==> config.mk <==
export PLATFORM = asap7
export DESIGN_NAME = rns_forward_converter_pipe
export DESIGN_NICKNAME = d
export VERILOG_FILES = /design/src/rtl/rns_pkg.sv /design/src/rtl/mod_2n_m1_add.sv /design/src/rtl/rns_forward_converter_pipe.sv
export SDC_FILE = /design/constraint.sdc
export NUM_CORES = 1
export LEC_CHECK = 0
export ABC_AREA = 0
export BUFFER_PORTS_ARGS = -buffer_cell BUFx2_ASAP7_75t_R
export CORE_MARGIN = 2
export CORE_UTILIZATION = 55
export CORNER = WC
export CTS_BUF_LIST = BUFx4_ASAP7_75t_R BUFx8_ASAP7_75t_R BUFx16f_ASAP7_75t_R
export DETAILED_ROUTE_END_ITERATION = 7
export PLACE_DENSITY = 0.76
export RECOVER_POWER = 25
export SYNTH_ARGS = -nofsm -noshare
export SYNTH_HDL_FRONTEND = slang
export SYNTH_SLANG_ARGS = --single-unit
==> constraint.sdc <==
# times in ps, capacitances in fF
create_clock -name clk -period 1500 [get_ports clk]
set_input_delay 225 -clock clk [delete_from_list [all_inputs] [get_ports clk]]
set_output_delay 225 -clock clk [all_outputs]
set_load 2 [all_outputs]
==> src/rtl/rns_pkg.sv <==
// Shared definitions for the {2^N+1, 2^N, 2^N-1} residue number system converters.
package rns_pkg;

   localparam int unsigned RNS_N = 30;
   localparam int unsigned W1    = RNS_N + 1;
   localparam int unsigned W2    = RNS_N;
   localparam int unsigned W3    = RNS_N;
   localparam int unsigned WIN   = 3 * RNS_N;

   localparam logic [W1-1:0] MOD1 = {1'b1, {(RNS_N-1){1'b0}}, 1'b1};
   localparam logic [W3-1:0] MOD3 = {W3{1'b1}};

   typedef struct packed {
      logic [W1-1:0] x1;
      logic [W2-1:0] x2;
      logic [W3-1:0] x3;
   } rns_triple_t;

endpackage

==> src/rtl/mod_2n_m1_add.sv <==
// W-bit modulo (2^W-1) adder using end-around carry; the all-ones alias of zero
// is folded to canonical 0 on the output.
module mod_2n_m1_add #(
   parameter int unsigned W = 30
) (
   input  logic [W-1:0] i_a,
   input  logic [W-1:0] i_b,
   output logic [W-1:0] o_sum_c
);

   logic [W:0]   w_raw;
   logic [W-1:0] w_eac;

   // Operands are at most 2^W-1, so the end-around add cannot carry again.
   assign w_raw   = {1'b0, i_a} + {1'b0, i_b};
   assign w_eac   = w_raw[W-1:0] + W'(w_raw[W]);
   assign o_sum_c = (w_eac == {W{1'b1}}) ? '0 : w_eac;

endmodule

==> src/rtl/rns_forward_converter_pipe.sv <==
// Two-stage binary-to-RNS forward converter for moduli {2^N+1, 2^N, 2^N-1}
// with valid/ready handshaking on both sides.
module rns_forward_converter_pipe
   import rns_pkg::*;
(
   input  logic           clk,
   input  logic           rst,
   input  logic [WIN-1:0] in_data,
   input  logic           in_valid,
   output logic           in_ready,
   output logic [W1-1:0]  x1,
   output logic [W2-1:0]  x2,
   output logic [W3-1:0]  x3,
   output logic           out_valid,
   input  logic           out_ready
);

   localparam int unsigned N = RNS_N;
   localparam logic [N+1:0] MOD1_EXT = {1'b0, MOD1};

   logic          w_en;
   logic [N-1:0]  w_a;
   logic [N-1:0]  w_b;
   logic [N-1:0]  w_c;

   logic          r_v1;
   logic [N-1:0]  r_c1;
   logic [N:0]    r_s1;
   logic [N:0]    r_p1;
   logic [N-1:0]  r_b1;

   logic [N-1:0]  w_s1_fold;
   logic [N-1:0]  w_x3;
   logic [N+1:0]  w_diff;
   logic [W1-1:0] w_x1;

   rns_triple_t   r_out;
   logic          r_out_valid;

   assign w_en     = ~r_out_valid | out_ready;
   assign in_ready = w_en;

   assign w_a = in_data[3*N-1:2*N];
   assign w_b = in_data[2*N-1:N];
   assign w_c = in_data[N-1:0];

   // Stage 1: partial sums for the mod 2^N-1 and mod 2^N+1 channels.
   always_ff @(posedge clk or posedge rst) begin
      if (rst) begin
         r_v1 <= 1'b0;
         r_c1 <= '0;
         r_s1 <= '0;
         r_p1 <= '0;
         r_b1 <= '0;
      end else if (w_en) begin
         r_v1 <= in_valid;
         r_c1 <= w_c;
         r_s1 <= {1'b0, w_a} + {1'b0, w_b};
         r_p1 <= {1'b0, w_a} + {1'b0, w_c};
         r_b1 <= w_b;
      end
   end

   // Fold the (N+1)-bit A+B into N bits before the end-around add with C.
   assign w_s1_fold = r_s1[N-1:0] + N'(r_s1[N]);

   mod_2n_m1_add #(.W(N)) u_x3_add (
      .i_a     (w_s1_fold),
      .i_b     (r_c1),
      .o_sum_c (w_x3)
   );

   // Since 2^N = -1 mod 2^N+1, X reduces to A - B + C; one correction suffices.
   assign w_diff = {1'b0, r_p1} - {2'b00, r_b1};

   always_comb begin
      w_x1 = w_diff[N:0];
      if (w_diff[N+1]) begin
         w_x1 = W1'(w_diff + MOD1_EXT);
      end else if (w_diff >= MOD1_EXT) begin
         w_x1 = W1'(w_diff - MOD1_EXT);
      end
   end

   always_ff @(posedge clk or posedge rst) begin
      if (rst) begin
         r_out_valid <= 1'b0;
         r_out       <= '0;
      end else if (w_en) begin
         r_out_valid <= r_v1;
         r_out.x1    <= w_x1;
         r_out.x2    <= r_c1;
         r_out.x3    <= w_x3;
      end
   end

   assign x1        = r_out.x1;
   assign x2        = r_out.x2;
   assign x3        = r_out.x3;
   assign out_valid = r_out_valid;

endmodule

==> key figures, run 1 <==
Final layout
  – Layout Nets: 2692
  – Fraction of layout cells with a size suffix above 1: 0.428
  – Number of antenna diodes: 0
  – Util after Layout: 0.605
  – Non-Filler Instances: 2771
  – Area Growth Syn to Fin: 7.60%

Timing
  – Worst Skew: 10.5 ps
  – RSZ-0062 raised after global routing: no
  – Hold_ws: 84.5 ps
  – Max-slew violation count: 200
  – Minimum clock period: 1399 ps
  – Final setup viols: 0
  – Slew at the pin closest to its max-slew limit: 682 ps
  – F_max: 715 MHz
  – Final Hold Vio Count: 0
  – Slew Limit Headroom: -1.13
  – Fin crit share: 0.933
  – TNS Setup: 0 ps

Floorplan
  – Initial Util: 0.562
  – IO Count: 187
  – Core region area: 534 um^2
  – Num rows: 85
  – Die Height: 27.4 um
  – Die area: 749 um^2
  – Die Span X: 27.4 um

Critical path
  – FF-to-FF Start: r_s1[7]
  – Setup CP Type: flop to flop
  – Required @ worst endpoint: 1608 ps
  – Critical path origin: r_s1[7]
  – Crit path DAT: 1507 ps
  – Crit path launch type: flop
  – Worst Setup End Kind: flop
  – CP max FO: 30

Clock network
  – Setup repair bufs after CTS: 0
  – H-tree lvl count: 1
  – CTS max path bufs: 3
  – Post-CTS sizing: 0
  – Hold Buf Count CTS: 0
  – Worst-skew pair later-pin latency: 124 ps
  – Root Driver: BUFx8
  – CTS tree: done
  – Clock Sink Count: 215
  – Clk slew on worst S/H paths: 20 ps
  – Num CTS Buffers: 16

Pwr
  – VDD IR-drop max: 1.05 mV
  – P_leak: 3060 nW
  – Internal power: 0.000511 W
  – Power share of the combinational group: 0.619
  – Sequential fraction of design power: 0.249
  – Psw: 0.000332 W
  – Net Sw Frac: 0.392
  – Clock power share: 0.132
  – Pwr dens: 2620 nW/um^2

Routing
  – Routed WL: 6.71 mm
  – Routed length on M4: 781 um
  – Post-route ant nets: 0
  – Wire length on M3: 3.28 mm
  – DRT Pass-1 Iters: 4
  – DR DRC count: 0
  – Avg Vias per Cell: 8.04
  – Starting DRT DRC Count: 560
  – DR WL/cell: 2.42 um
  – Total number of vias: 22285
  – M2 Routed Length: 2.44 mm

Global route
  – Vias in the first global route: 19764
  – GRT Total Usage: 0.103
  – First-pass GRT wire length: 10.3 mm
  – Largest net degree at the start of global routing: 95
  – GRT Residual Overflow: 0

Synth
  – Top cell type's share of synthesized area: 0.272
  – Fraction of registers with async set/reset: 1.00
  – Area leader, netlist: DFFASRHQNx1
  – Synth Flop Type: DFFASRHQNx1
  – Register bit total from synthesis: 215
  – Synth unique cells: 47
  – Largest cells by area after synthesis: DFFASRHQNx1 (27%), XNOR2x2 (11%), AO21x1 (6.6%)
  – Synthesized cell area: 300 um^2
  – Synth Instances: 2313
  – Syn Area/Cell: 0.130 um^2
  – Warnings, synthesis: 1
  – Seq/Total Area, Yosys: 0.272

Run status
  – Failing checks: max-slew violations
  – Run status: complete, but fails checks

Placement
  – I/O Buffers: 186
  – Final HPWL DP: 5.28 mm
  – Routability congestion estimate: 0.601
  – DP Cell Count: 2744

Job
  – Max-Cap Viols: 0

Hold path
  – Worst hold start: r_v1
  – Hold Path Class: flop to flop
==> cells in the mapped netlist (7+ instances only) <==
cell           n
AO221x1       24
OA22x2         7
AO21x1       226
AND4x1        26
OA31x2        11
AO32x1        13
OR3x1         59
MAJx2         77
AOI22x1        7
AND3x1        66
XNOR2x2      202
OR5x1         12
OR4x1         36
AOI221x1      13
NAND2x1      137
OA21x2       103
INVx1        223
AO22x1        21
NOR2x1        86
BUFx3         27
OR2x2         63
AOI21x1       28
OA211x2       90
BUFx2        113
OAI21x1       36
XOR2x2       108
AND5x1        10
BUFx6f        10
DFFASRHQNx1  215
AND2x2       203
NOR3x1        14
==> power by group through the flow <==
| stage | clock network [W] | registers (W) | logic, W |
|---|---|---|---|
| after global placement | 0 | 0.000212 | 0.000517 |
| after global routing | 0.000117 | 0.000213 | 0.000548 |
| after detailed placement | 0 | 0.000213 | 0.000522 |
| after CTS | 0.000112 | 0.000211 | 0.000524 |
| final | 0.000111 | 0.000211 | 0.000524 |
| after floorplan | 0 | 0.000201 | 0.000478 |
==> worst max-delay path, stage by stage, from the launching register on <==
cell and delay (ps):
DFFASRHQNx1 160, OR3x1 102, OR4x1 150, OA21x2 72, AOI221x1 69, AND5x2 79
AND3x1 39, OA211x2 39, OR3x1 63, AND3x4 67, AND5x2 69, AND4x2 66
AND5x2 65, NAND3x1 23, XNOR2x1 39, OR5x1 152, OA211x2 114
==> per-layer routing <==
layer  track usage  up-vias
M3           0.210     1450
M2           0.239    12478
M1               -     8206
M7               0        -
M6               0        0
M4          0.0278      149
M5          0.0217        2
==> final cells by class <==
class | count | area [um^2]
fill | 2845 | 211
multi-input combinational | 1723 | 197
sequential | 215 | 81.5
timing repair buffer | 198 | 14.7
inverter | 223 | 9.75
tie | 215 | 9.40
clock buffer | 22 | 5.67
tap | 170 | 4.96
clock inverter | 5 | 0.321
==> through the flow <==
stage          cell area, um^2  worst slack [ps]  power, W
2_1_floorplan              310               235  0.000679
3_3_place_gp               317               161  0.000729
3_5_place_dp               317               131  0.000735
4_1_cts                    323               122  0.000847
5_1_grt                    323              71.9  0.000878
6_report                   323               101  0.000846
==> cells in the final DEF (no fill, tap or decap), types with 10 or more instances in the layout <==
| master | Yosys | layout |
|---|---|---|
| AND2x2 | 203 | 203 |
| AND3x1 | 66 | 66 |
| AND4x1 | 26 | 26 |
| AND5x1 | 10 | 10 |
| AO21x1 | 226 | 226 |
| AO221x1 | 24 | 24 |
| AO22x1 | 21 | 21 |
| AO32x1 | 13 | 13 |
| AOI21x1 | 28 | 28 |
| AOI221x1 | 13 | 13 |
| BUFx16f | 0 | 14 |
| BUFx2 | 113 | 191 |
| DFFASRHQNx1 | 215 | 215 |
| INVx1 | 223 | 223 |
| MAJx2 | 77 | 77 |
| NAND2x1 | 137 | 137 |
| NOR2x1 | 86 | 86 |
| NOR3x1 | 14 | 14 |
| OA211x2 | 90 | 90 |
| OA21x2 | 103 | 103 |
| OA31x2 | 11 | 11 |
| OAI21x1 | 36 | 36 |
| OR2x2 | 63 | 63 |
| OR3x1 | 59 | 59 |
| OR4x1 | 36 | 36 |
| OR5x1 | 12 | 12 |
| TIEHIx1 | 1 | 215 |
| XNOR2x2 | 202 | 202 |
| XOR2x2 | 108 | 108 |
==> final timing paths <==
path	to	slack [ps]	cells past startpoint
setup reg to reg	x3[1]	101	16
setup / recovery	x3[1]	101	16
hold / removal	out_valid	85	1
min in group asynchronous	x1[2]	289	2
max in group asynchronous	x3[21]	790	3
hold reg to reg	out_valid	85	1
==> registers in the layout (all words and copies together) (netlist names) <==
signal and flops:
r_c1 30, out_valid 1, x3 30, r_b1 30, r_s1 31, r_v1 1, r_p1 31, x1 31
x2 30
==> cell families after synthesis <==
kind of cell | after synthesis | synth area share
buffers and inverters | 374 | 0.0730
flip-flops | 215 | 0.272
AND/OR/NAND/NOR | 724 | 0.224
AO/OA/AOI/OAI | 605 | 0.227
XOR/XNOR | 311 | 0.166
other | 1 | 0.000146
adder cells (fa/ha/maj) | 83 | 0.0377
No activity file was read; power rests on OpenSTA's default activity.
==> run 2, diff against run 1 <==
--- a/config.mk
+++ b/config.mk
@@ -11,7 +11,9 @@
 export CORE_UTILIZATION = 55
 export CORNER = WC
 export CTS_BUF_LIST = BUFx4_ASAP7_75t_R BUFx8_ASAP7_75t_R BUFx16f_ASAP7_75t_R
+export CTS_CLUSTER_DIAMETER = 10
 export DETAILED_ROUTE_END_ITERATION = 7
+export MAX_ROUTING_LAYER = M5
 export PLACE_DENSITY = 0.76
 export RECOVER_POWER = 25
 export SYNTH_ARGS = -nofsm -noshare
==> run 2 against run 1 <==
The flow still finishes with violations (max-slew violations). Count of clock-buffer cells in the layout decreased by 2. Utilization up 0.24 points. Worst hold slack improved by 1.6 ps. Flip-flop and latch count stayed put. Power rose by 1.6%. Setup slack gained 11 ps. Cell area grew 0.40%. Fmax is 0.77% higher. Critical path depth increased by 1. Clock power up 14%. First-iteration DRC count grew 24%. Largest power group unchanged.
==> key figures, run 2 (same netlist as run 1, synthesis figures left out) <==
Routing
  – Total number of vias: 22013 (was 22285)
  – Routed WL: 6.69 mm (was 6.71 mm)
  – DRT Pass-1 Iters: 4 (unchanged)
  – Avg Vias per Cell: 7.93 (was 8.04)
  – Starting DRT DRC Count: 697 (was 560)
  – DR WL/cell: 2.41 um (was 2.42 um)
  – DR DRC count: 0 (unchanged)
  – Post-route ant nets: 0 (unchanged)

Pwr
  – VDD IR-drop max: 1.10 mV (was 1.05 mV)
  – Pwr dens: 2650 nW/um^2 (was 2620 nW/um^2)
  – P_leak: 3090 nW (was 3060 nW)

Timing
  – RSZ-0062 raised after global routing: no (unchanged)
  – Minimum clock period: 1388 ps (was 1399 ps)
  – Final setup viols: 0 (unchanged)
  – Worst Skew: 12.2 ps (was 10.5 ps)
  – Fin crit share: 0.926 (was 0.933)
  – Final Hold Vio Count: 0 (unchanged)
  – F_max: 720 MHz (was 715 MHz)
  – TNS Setup: 0 ps (unchanged)
  – Slew Limit Headroom: -1.11 (was -1.13)
  – Worst setup margin: 112 ps (was 101 ps)
  – Slew at the pin closest to its max-slew limit: 674 ps (was 682 ps)
  – Max-slew violation count: 157 (was 200)

Clock network
  – Worst-skew pair later-pin latency: 127 ps (was 124 ps)
  – Post-CTS sizing: 0 (unchanged)
  – Setup repair bufs after CTS: 0 (unchanged)
  – CTS max path bufs: 3 (unchanged)
  – Num CTS Buffers: 19 (was 16)
  – Root Driver: BUFx8 (unchanged)
  – Hold Buf Count CTS: 0 (unchanged)
  – Clock Sink Count: 215 (unchanged)
  – H-tree lvl count: 1 (unchanged)
  – Clk slew on worst S/H paths: 20 ps (about the same)
  – CTS tree: done (unchanged)

Final layout
  – Most frequent cells in the layout: AO21x1 (226), INVx1 (222), DFFASRHQNx1 (215), TIEHIx1 (215), AND2x2 (203) (was AO21x1 (226), INVx1 (223), DFFASRHQNx1 (215), TIEHIx1 (215), AND2x2 (203))
  – Final instance area: 324 um^2 (was 323 um^2)
  – Area Growth Syn to Fin: 8.03% (was 7.60%)
  – Filler cell count: 2837 (was 2845)
  – Fraction of layout cells with a size suffix above 1: 0.429 (was 0.428)
  – Number of antenna diodes: 0 (unchanged)
  – Register area: 81.5 um^2 (unchanged)
  – Layout Nets: 2695 (was 2692)
  – Footprint of the multi-input gates: 197 um^2 (unchanged)
  – Top Registers: r_p1: 31 flops, r_s1: 31 flops, x1: 31 flops (unchanged)
  – Most common cell after layout, fill and taps aside: AO21x1 (unchanged)

Critical path
  – Worst Setup End Kind: flop (unchanged)
  – Crit path launch type: flop (unchanged)
  – Required @ worst endpoint: 1611 ps (was 1608 ps)
  – Critical path origin: r_s1[7] (unchanged)
  – Setup CP Type: flop to flop (unchanged)
  – FF-to-FF Start: r_s1[7] (unchanged)
  – Reg2reg setup slack: 112 ps (was 101 ps)
  – CP max FO: 30 (unchanged)
  – Crit path DAT: 1500 ps (was 1507 ps)

Global route
  – Largest net degree at the start of global routing: 83 (was 95)
  – GRT Residual Overflow: 0 (unchanged)
  – Vias in the first global route: 19671 (was 19764)
  – GRT Total Usage: 0.133 (was 0.103)
  – First-pass GRT wire length: 10.3 mm (about the same)

Placement
  – Final HPWL DP: 5.24 mm (was 5.28 mm)
  – Setup WS pre-CTS: 136 ps (was 131 ps)
  – Area post-placement: 317 um^2 (unchanged)
  – I/O Buffers: 186 (unchanged)
  – Routability congestion estimate: 0.682 (was 0.601)

Hold path
  – Hold Path Class: flop to flop (unchanged)
  – Worst hold start: r_v1 (unchanged)

Floorplan
  – Die area: 749 um^2 (unchanged)
  – Initial Util: 0.562 (unchanged)
  – Die Span X: 27.4 um (unchanged)
  – Num rows: 85 (unchanged)
  – IO Count: 187 (unchanged)
  – Core region area: 534 um^2 (unchanged)
  – Die Height: 27.4 um (unchanged)

Run status
  – Run status: complete, but fails checks (unchanged)
  – Failing checks: max-slew violations (unchanged)

Job
  – Max-Cap Viols: 0 (unchanged)
-- run 2: cell types whose count changed in the layout (fill, tap and decap cells not counted), sizes merged --
cell     previous run  this run
BUF               220       218
CKINVDC             0         1
INV               228       234
-- run 2: report_power, final --
part	leakage [nW]	switching [W]	total (W)	internal [W]
Sequential	531	0.0000344	0.000211	0.000176
Combinational	2410	0.000248	0.000523	0.000273
Clock	147	0.0000579	0.000126	0.0000675
Total	3090	0.000340	0.000860	0.000517
-- run 2: final cells by class --
| type | instances | area share |
|---|---|---|
| multi-input cells | 1723 | 0.607 |
| flip-flops and latches | 215 | 0.251 |
| repair buffers | 198 | 0.0454 |
| inverters | 223 | 0.0302 |
| tie cells | 215 | 0.0290 |
| clock buffers | 20 | 0.0178 |
| well taps | 170 | 0.0153 |
| clock inverters | 12 | 0.00445 |
-- run 2: final timing paths --
kind                        endpoint  cells after the start
setup / recovery               x3[1]                     17
hold / removal             out_valid                      1
setup reg to reg               x3[1]                     17
hold reg to reg            out_valid                      1
max in group asynchronous     x2[24]                      4
min in group asynchronous      x1[5]                      2
-- run 2: metal layers --
| layer | global-route usage | part of all wire | up-vias | wire length (um) |
|---|---|---|---|---|
| M4 | 0.0265 | 0.11 | 159 | 743 |
| M7 | - | 0 | - | 0 |
| M2 | 0.243 | 0.37 | 12261 | 2500 |
| M5 | 0.0235 | 0.034 | 0 | 230 |
| M1 | - | - | 8214 | - |
| M6 | - | 0 | 0 | 0 |
| M3 | 0.204 | 0.48 | 1379 | 3220 |
-- run 2: worst max-delay path, cell delays in order, from the launching register on --
cell and delay [ps]:
DFFASRHQNx1 158, OR4x1 75, OR4x1 132, BUFx2 88, OAI21x1 37, AO21x1 58, AND5x2 74, AND3x1 39
OA211x2 39, OR3x1 64, AND3x4 67, AND5x2 68, AND4x2 65, AND5x2 66, NAND3x1 23, XNOR2x1 39
OR5x1 151, OA211x2 113
-- run 2: metrics by stage --
step,hold slack [ps],std cells,utilization,total power (W)
3_5_place_dp,86.8,2744,0.594,0.000734
4_1_cts,87.0,2776,0.607,0.000860
2_1_floorplan,81.7,2527,-,0.000679
6_report,86.2,2776,0.607,0.000860
3_3_place_gp,83.2,2744,0.594,0.000729
5_1_grt,88.3,2776,0.607,0.000892
==> run 3, diff against run 2 <==
--- a/config.mk
+++ b/config.mk
@@ -5,7 +5,7 @@
 export SDC_FILE = /design/constraint.sdc
 export NUM_CORES = 1
 export LEC_CHECK = 0
-export ABC_AREA = 0
+export ABC_AREA = 1
 export BUFFER_PORTS_ARGS = -buffer_cell BUFx2_ASAP7_75t_R
 export CORE_MARGIN = 2
 export CORE_UTILIZATION = 55
@@ -13,9 +13,11 @@
 export CTS_BUF_LIST = BUFx4_ASAP7_75t_R BUFx8_ASAP7_75t_R BUFx16f_ASAP7_75t_R
 export CTS_CLUSTER_DIAMETER = 10
 export DETAILED_ROUTE_END_ITERATION = 7
+export GPL_TIMING_DRIVEN = 0
 export MAX_ROUTING_LAYER = M5
 export PLACE_DENSITY = 0.76
 export RECOVER_POWER = 25
+export SLEW_MARGIN = 20
 export SYNTH_ARGS = -nofsm -noshare
 export SYNTH_HDL_FRONTEND = slang
 export SYNTH_SLANG_ARGS = --single-unit
==> run 3 against run 2 <==
The flow still finishes with violations (max-slew violations). Final cell count increased by 17%. Routed wire length is 16% higher. Critical path depth increased by 7. Sequential share of layout area shrank 2.0 points. Via count is 8.3% higher. Critical endpoint is now x3[27].
==> key figures, run 3 <==
Timing
  – Final setup viols: 0 (unchanged)
  – Slew Limit Headroom: -0.141 (was -1.11)
  – F_max: 853 MHz (was 720 MHz)
  – Worst Skew: 12.4 ps (was 12.2 ps)
  – Max-slew violation count: 28 (was 157)
  – Hold_ws: 84.1 ps (was 86.2 ps)
  – Final Hold Vio Count: 0 (unchanged)
  – Fin crit share: 0.782 (was 0.926)
  – Minimum clock period: 1172 ps (was 1388 ps)
  – RSZ-0062 raised after global routing: no (unchanged)
  – TNS Setup: 0 ps (unchanged)
  – Slew at the pin closest to its max-slew limit: 365 ps (was 674 ps)

Floorplan
  – Initial Util: 0.555 (was 0.562)
  – Die area: 780 um^2 (was 749 um^2)
  – IO Count: 187 (unchanged)
  – Core region area: 567 um^2 (was 534 um^2)
  – Die Span X: 27.9 um (was 27.4 um)
  – Num rows: 88 (was 85)
  – Die Height: 27.9 um (was 27.4 um)

Hold path
  – Worst hold start: x1[30] (was r_v1)
  – Hold Path Class: flop to flop (unchanged)

Synth
  – Post-synth top cells: INVx1 (394), NOR2x1 (326), NAND2x1 (320) (was AO21x1 (226), INVx1 (223), DFFASRHQNx1 (215))
  – Synth Flop Type: DFFASRHQNx1 (unchanged)
  – Simple-gate area share of the yosys netlist: 0.333 (was 0.224)
  – Synth Instances: 2632 (was 2313)
  – Top cell type's share of synthesized area: 0.259 (was 0.272)
  – Warnings, synthesis: 1 (unchanged)
  – Fraction of registers with async set/reset: 1.00 (unchanged)
  – Synth unique cells: 39 (was 47)
  – Syn Area/Cell: 0.120 um^2 (was 0.130 um^2)
  – Main combinational cell family by area after synthesis: simple AND/OR/NAND/NOR gates (was compound AO/OA/AOI/OAI gates)
  – Largest cells by area after synthesis: DFFASRHQNx1 (26%), NOR2x1 (9.1%), NAND2x1 (8.9%) (was DFFASRHQNx1 (27%), XNOR2x2 (11%), AO21x1 (6.6%))
  – Post-synthesis adder-cell area fraction: 0.00972 (was 0.0377)
  – Xor-xnor portion of the synthesized cell area: 0.113 (was 0.166)
  – Post-synthesis compound-gate area fraction: 0.215 (was 0.227)
  – Register bit total from synthesis: 215 (unchanged)
  – Seq/Total Area, Yosys: 0.259 (was 0.272)
  – Most frequent cell after synthesis: INVx1 (was AO21x1)
  – Area leader, netlist: DFFASRHQNx1 (unchanged)
  – Synthesized cell area: 315 um^2 (was 300 um^2)

Critical path
  – Crit path launch type: flop (unchanged)
  – Crit path DAT: 1263 ps (was 1500 ps)
  – Slowest CP cell: DFFASRHQNx1 (unchanged)
  – Critical path origin: r_s1[1] (was r_s1[7])
  – FF-to-FF Start: r_s1[1] (was r_s1[7])
  – Setup CP Type: flop to flop (unchanged)
  – Worst Setup End Kind: flop (unchanged)
  – CP cell instances: INVx1, NAND2x2, NOR2x1, NAND2x1, NOR2x1, INVx1, NAND2x1, XOR2x2, NAND2x1, NOR2x2, NAND2x2, NOR2x1, NOR2x1, AOI21x1, NAND3x2, NOR2x2, NAND2x2, NOR3x1, AOI21x1, NOR2x1, NAND3x2, BUFx6f, OAI21x1, NAND2x1 (was OR4x1, OR4x1, BUFx2, OAI21x1, AO21x1, AND5x2, AND3x1, OA211x2, OR3x1, AND3x4, AND5x2, AND4x2, AND5x2, NAND3x1, XNOR2x1, OR5x1, OA211x2)
  – Crit path largest cell delay: 114 ps (was 158 ps)
  – Most used cell, CP: NOR2x1 (was AND5x2)
  – CP max FO: 10 (was 30)
  – Critical path's top delay family: simple AND/OR/NAND/NOR gates (unchanged)
  – CP bufs+invs: 3 (was 1)
  – Required @ worst endpoint: 1590 ps (was 1611 ps)

Final layout
  – Top Registers: r_p1: 31 flops, r_s1: 31 flops, x1: 31 flops (unchanged)
  – Util after Layout: 0.620 (was 0.607)
  – Filler cell count: 3106 (was 2837)
  – Number of antenna diodes: 0 (unchanged)
  – Most frequent cells in the layout: INVx1 (394), NOR2x1 (326), NAND2x1 (320) (was AO21x1 (226), INVx1 (222), DFFASRHQNx1 (215), TIEHIx1 (215), AND2x2 (203))
  – Non-Filler Instances: 3247 (was 2776)
  – Area Growth Syn to Fin: 11.7% (was 8.03%)
  – Most common cell after layout, fill and taps aside: INVx1 (was AO21x1)
  – Fraction of layout cells with a size suffix above 1: 0.278 (was 0.429)
  – Layout Nets: 3159 (was 2695)

Global route
  – GRT Total Usage: 0.153 (was 0.133)
  – First-pass GRT wire length: 11.7 mm (was 10.3 mm)
  – Largest net degree at the start of global routing: 34 (was 83)
  – Vias in the first global route: 21388 (was 19671)
  – GRT Residual Overflow: 0 (unchanged)

Clock network
  – Hold Buf Count CTS: 0 (unchanged)
  – Post-CTS sizing: 0 (unchanged)
  – Worst-skew pair later-pin latency: 127 ps (about the same)
  – Setup repair bufs after CTS: 0 (unchanged)
  – H-tree lvl count: 1 (unchanged)
  – Clock Sink Count: 215 (unchanged)
  – CTS max path bufs: 3 (unchanged)
  – Root Driver: BUFx8 (unchanged)
  – Clk slew on worst S/H paths: 23 ps (was 20 ps)
  – CTS tree: done (unchanged)
  – Num CTS Buffers: 19 (unchanged)

Routing
  – Post-route ant nets: 0 (unchanged)
  – Starting DRT DRC Count: 454 (was 697)
  – DRT Pass-1 Iters: 5 (was 4)
  – DR WL/cell: 2.40 um (was 2.41 um)
  – Total number of vias: 23839 (was 22013)
  – Avg Vias per Cell: 7.34 (was 7.93)
  – DR DRC count: 0 (unchanged)
  – Routed WL: 7.79 mm (was 6.69 mm)

Job
  – Max-Cap Viols: 0 (unchanged)

Run status
  – Failing checks: max-slew violations (unchanged)
  – Run status: complete, but fails checks (unchanged)

Pwr
  – Tot Pwr: 0.000917 W (was 0.000860 W)
  – P_leak: 3240 nW (was 3090 nW)
  – VDD IR-drop max: 0.996 mV (was 1.10 mV)
  – Pwr dens: 2610 nW/um^2 (was 2650 nW/um^2)

Placement
  – Final HPWL DP: 6.50 mm (was 5.24 mm)
  – DP Cell Count: 3214 (was 2744)
  – Routability congestion estimate: 0.718 (was 0.682)
  – I/O Buffers: 185 (was 186)
[run 3: cell count changes after synthesis, moves of 61 or more]
cell	before	now
BUFx2	113	52
NAND2x1	137	320
NOR2x1	86	326
OA211x2	90	4
XNOR2x2	202	57
OA21x2	103	39
INVx1	223	394
AOI21x1	28	140
OAI21x1	36	168
MAJx2	77	14
[run 3: per-stage QoR]
step	worst slack, ps	area, um^2
finish	328	352
global route	276	352
CTS	344	353
detailed placement	353	345
global placement	-107	343
floorplan	235	324
[run 3: area by class of cell]
type	count	area, um^2	area share
inverter	396	17.4	0.0493
buffer	61	5.04	0.0143
multi-input combinational	1959	211	0.599
tap	176	5.13	0.0146
timing repair buffer	192	14.5	0.0412
sequential	215	81.5	0.232
clock inverter	12	2.07	0.00588
tie	215	9.40	0.0267
clock buffer	21	5.93	0.0169
[run 3: cell families after synthesis]
kind of cell	Yosys count
compound gates	628
xor+xnor	221
fa+ha+maj	20
buf+inv	457
flops	215
other cells	1
simple gates	1090
[run 3: layer usage]
metal,track usage,share of wire,wire length [um],vias to the layer above
M7,-,0,0,-
M6,-,0,0,0
M1,-,-,-,8952
M5,0.0258,0.035,272,0
M3,0.232,0.46,3600,1543
M2,0.282,0.37,2870,13181
M4,0.0347,0.13,1050,163
[run 3: path summary, 6_finish.rpt]
kind	slack, ps	depth (start not counted)	end
min	84	1	x1[30]
min reg2reg	84	1	x1[30]
min in group asynchronous	201	2	x1[10]
max	328	24	x3[27]
max reg2reg	328	24	x3[27]
max in group asynchronous	828	5	r_s1[30]
[run 3: where the power goes]
group / leakage [nW] / internal [W] / total (W) / switching [W]
registers: 522 / 0.000173 / 0.000200 / 0.0000267
logic: 2560 / 0.000240 / 0.000585 / 0.000343
clock network: 156 / 0.0000704 / 0.000132 / 0.0000610
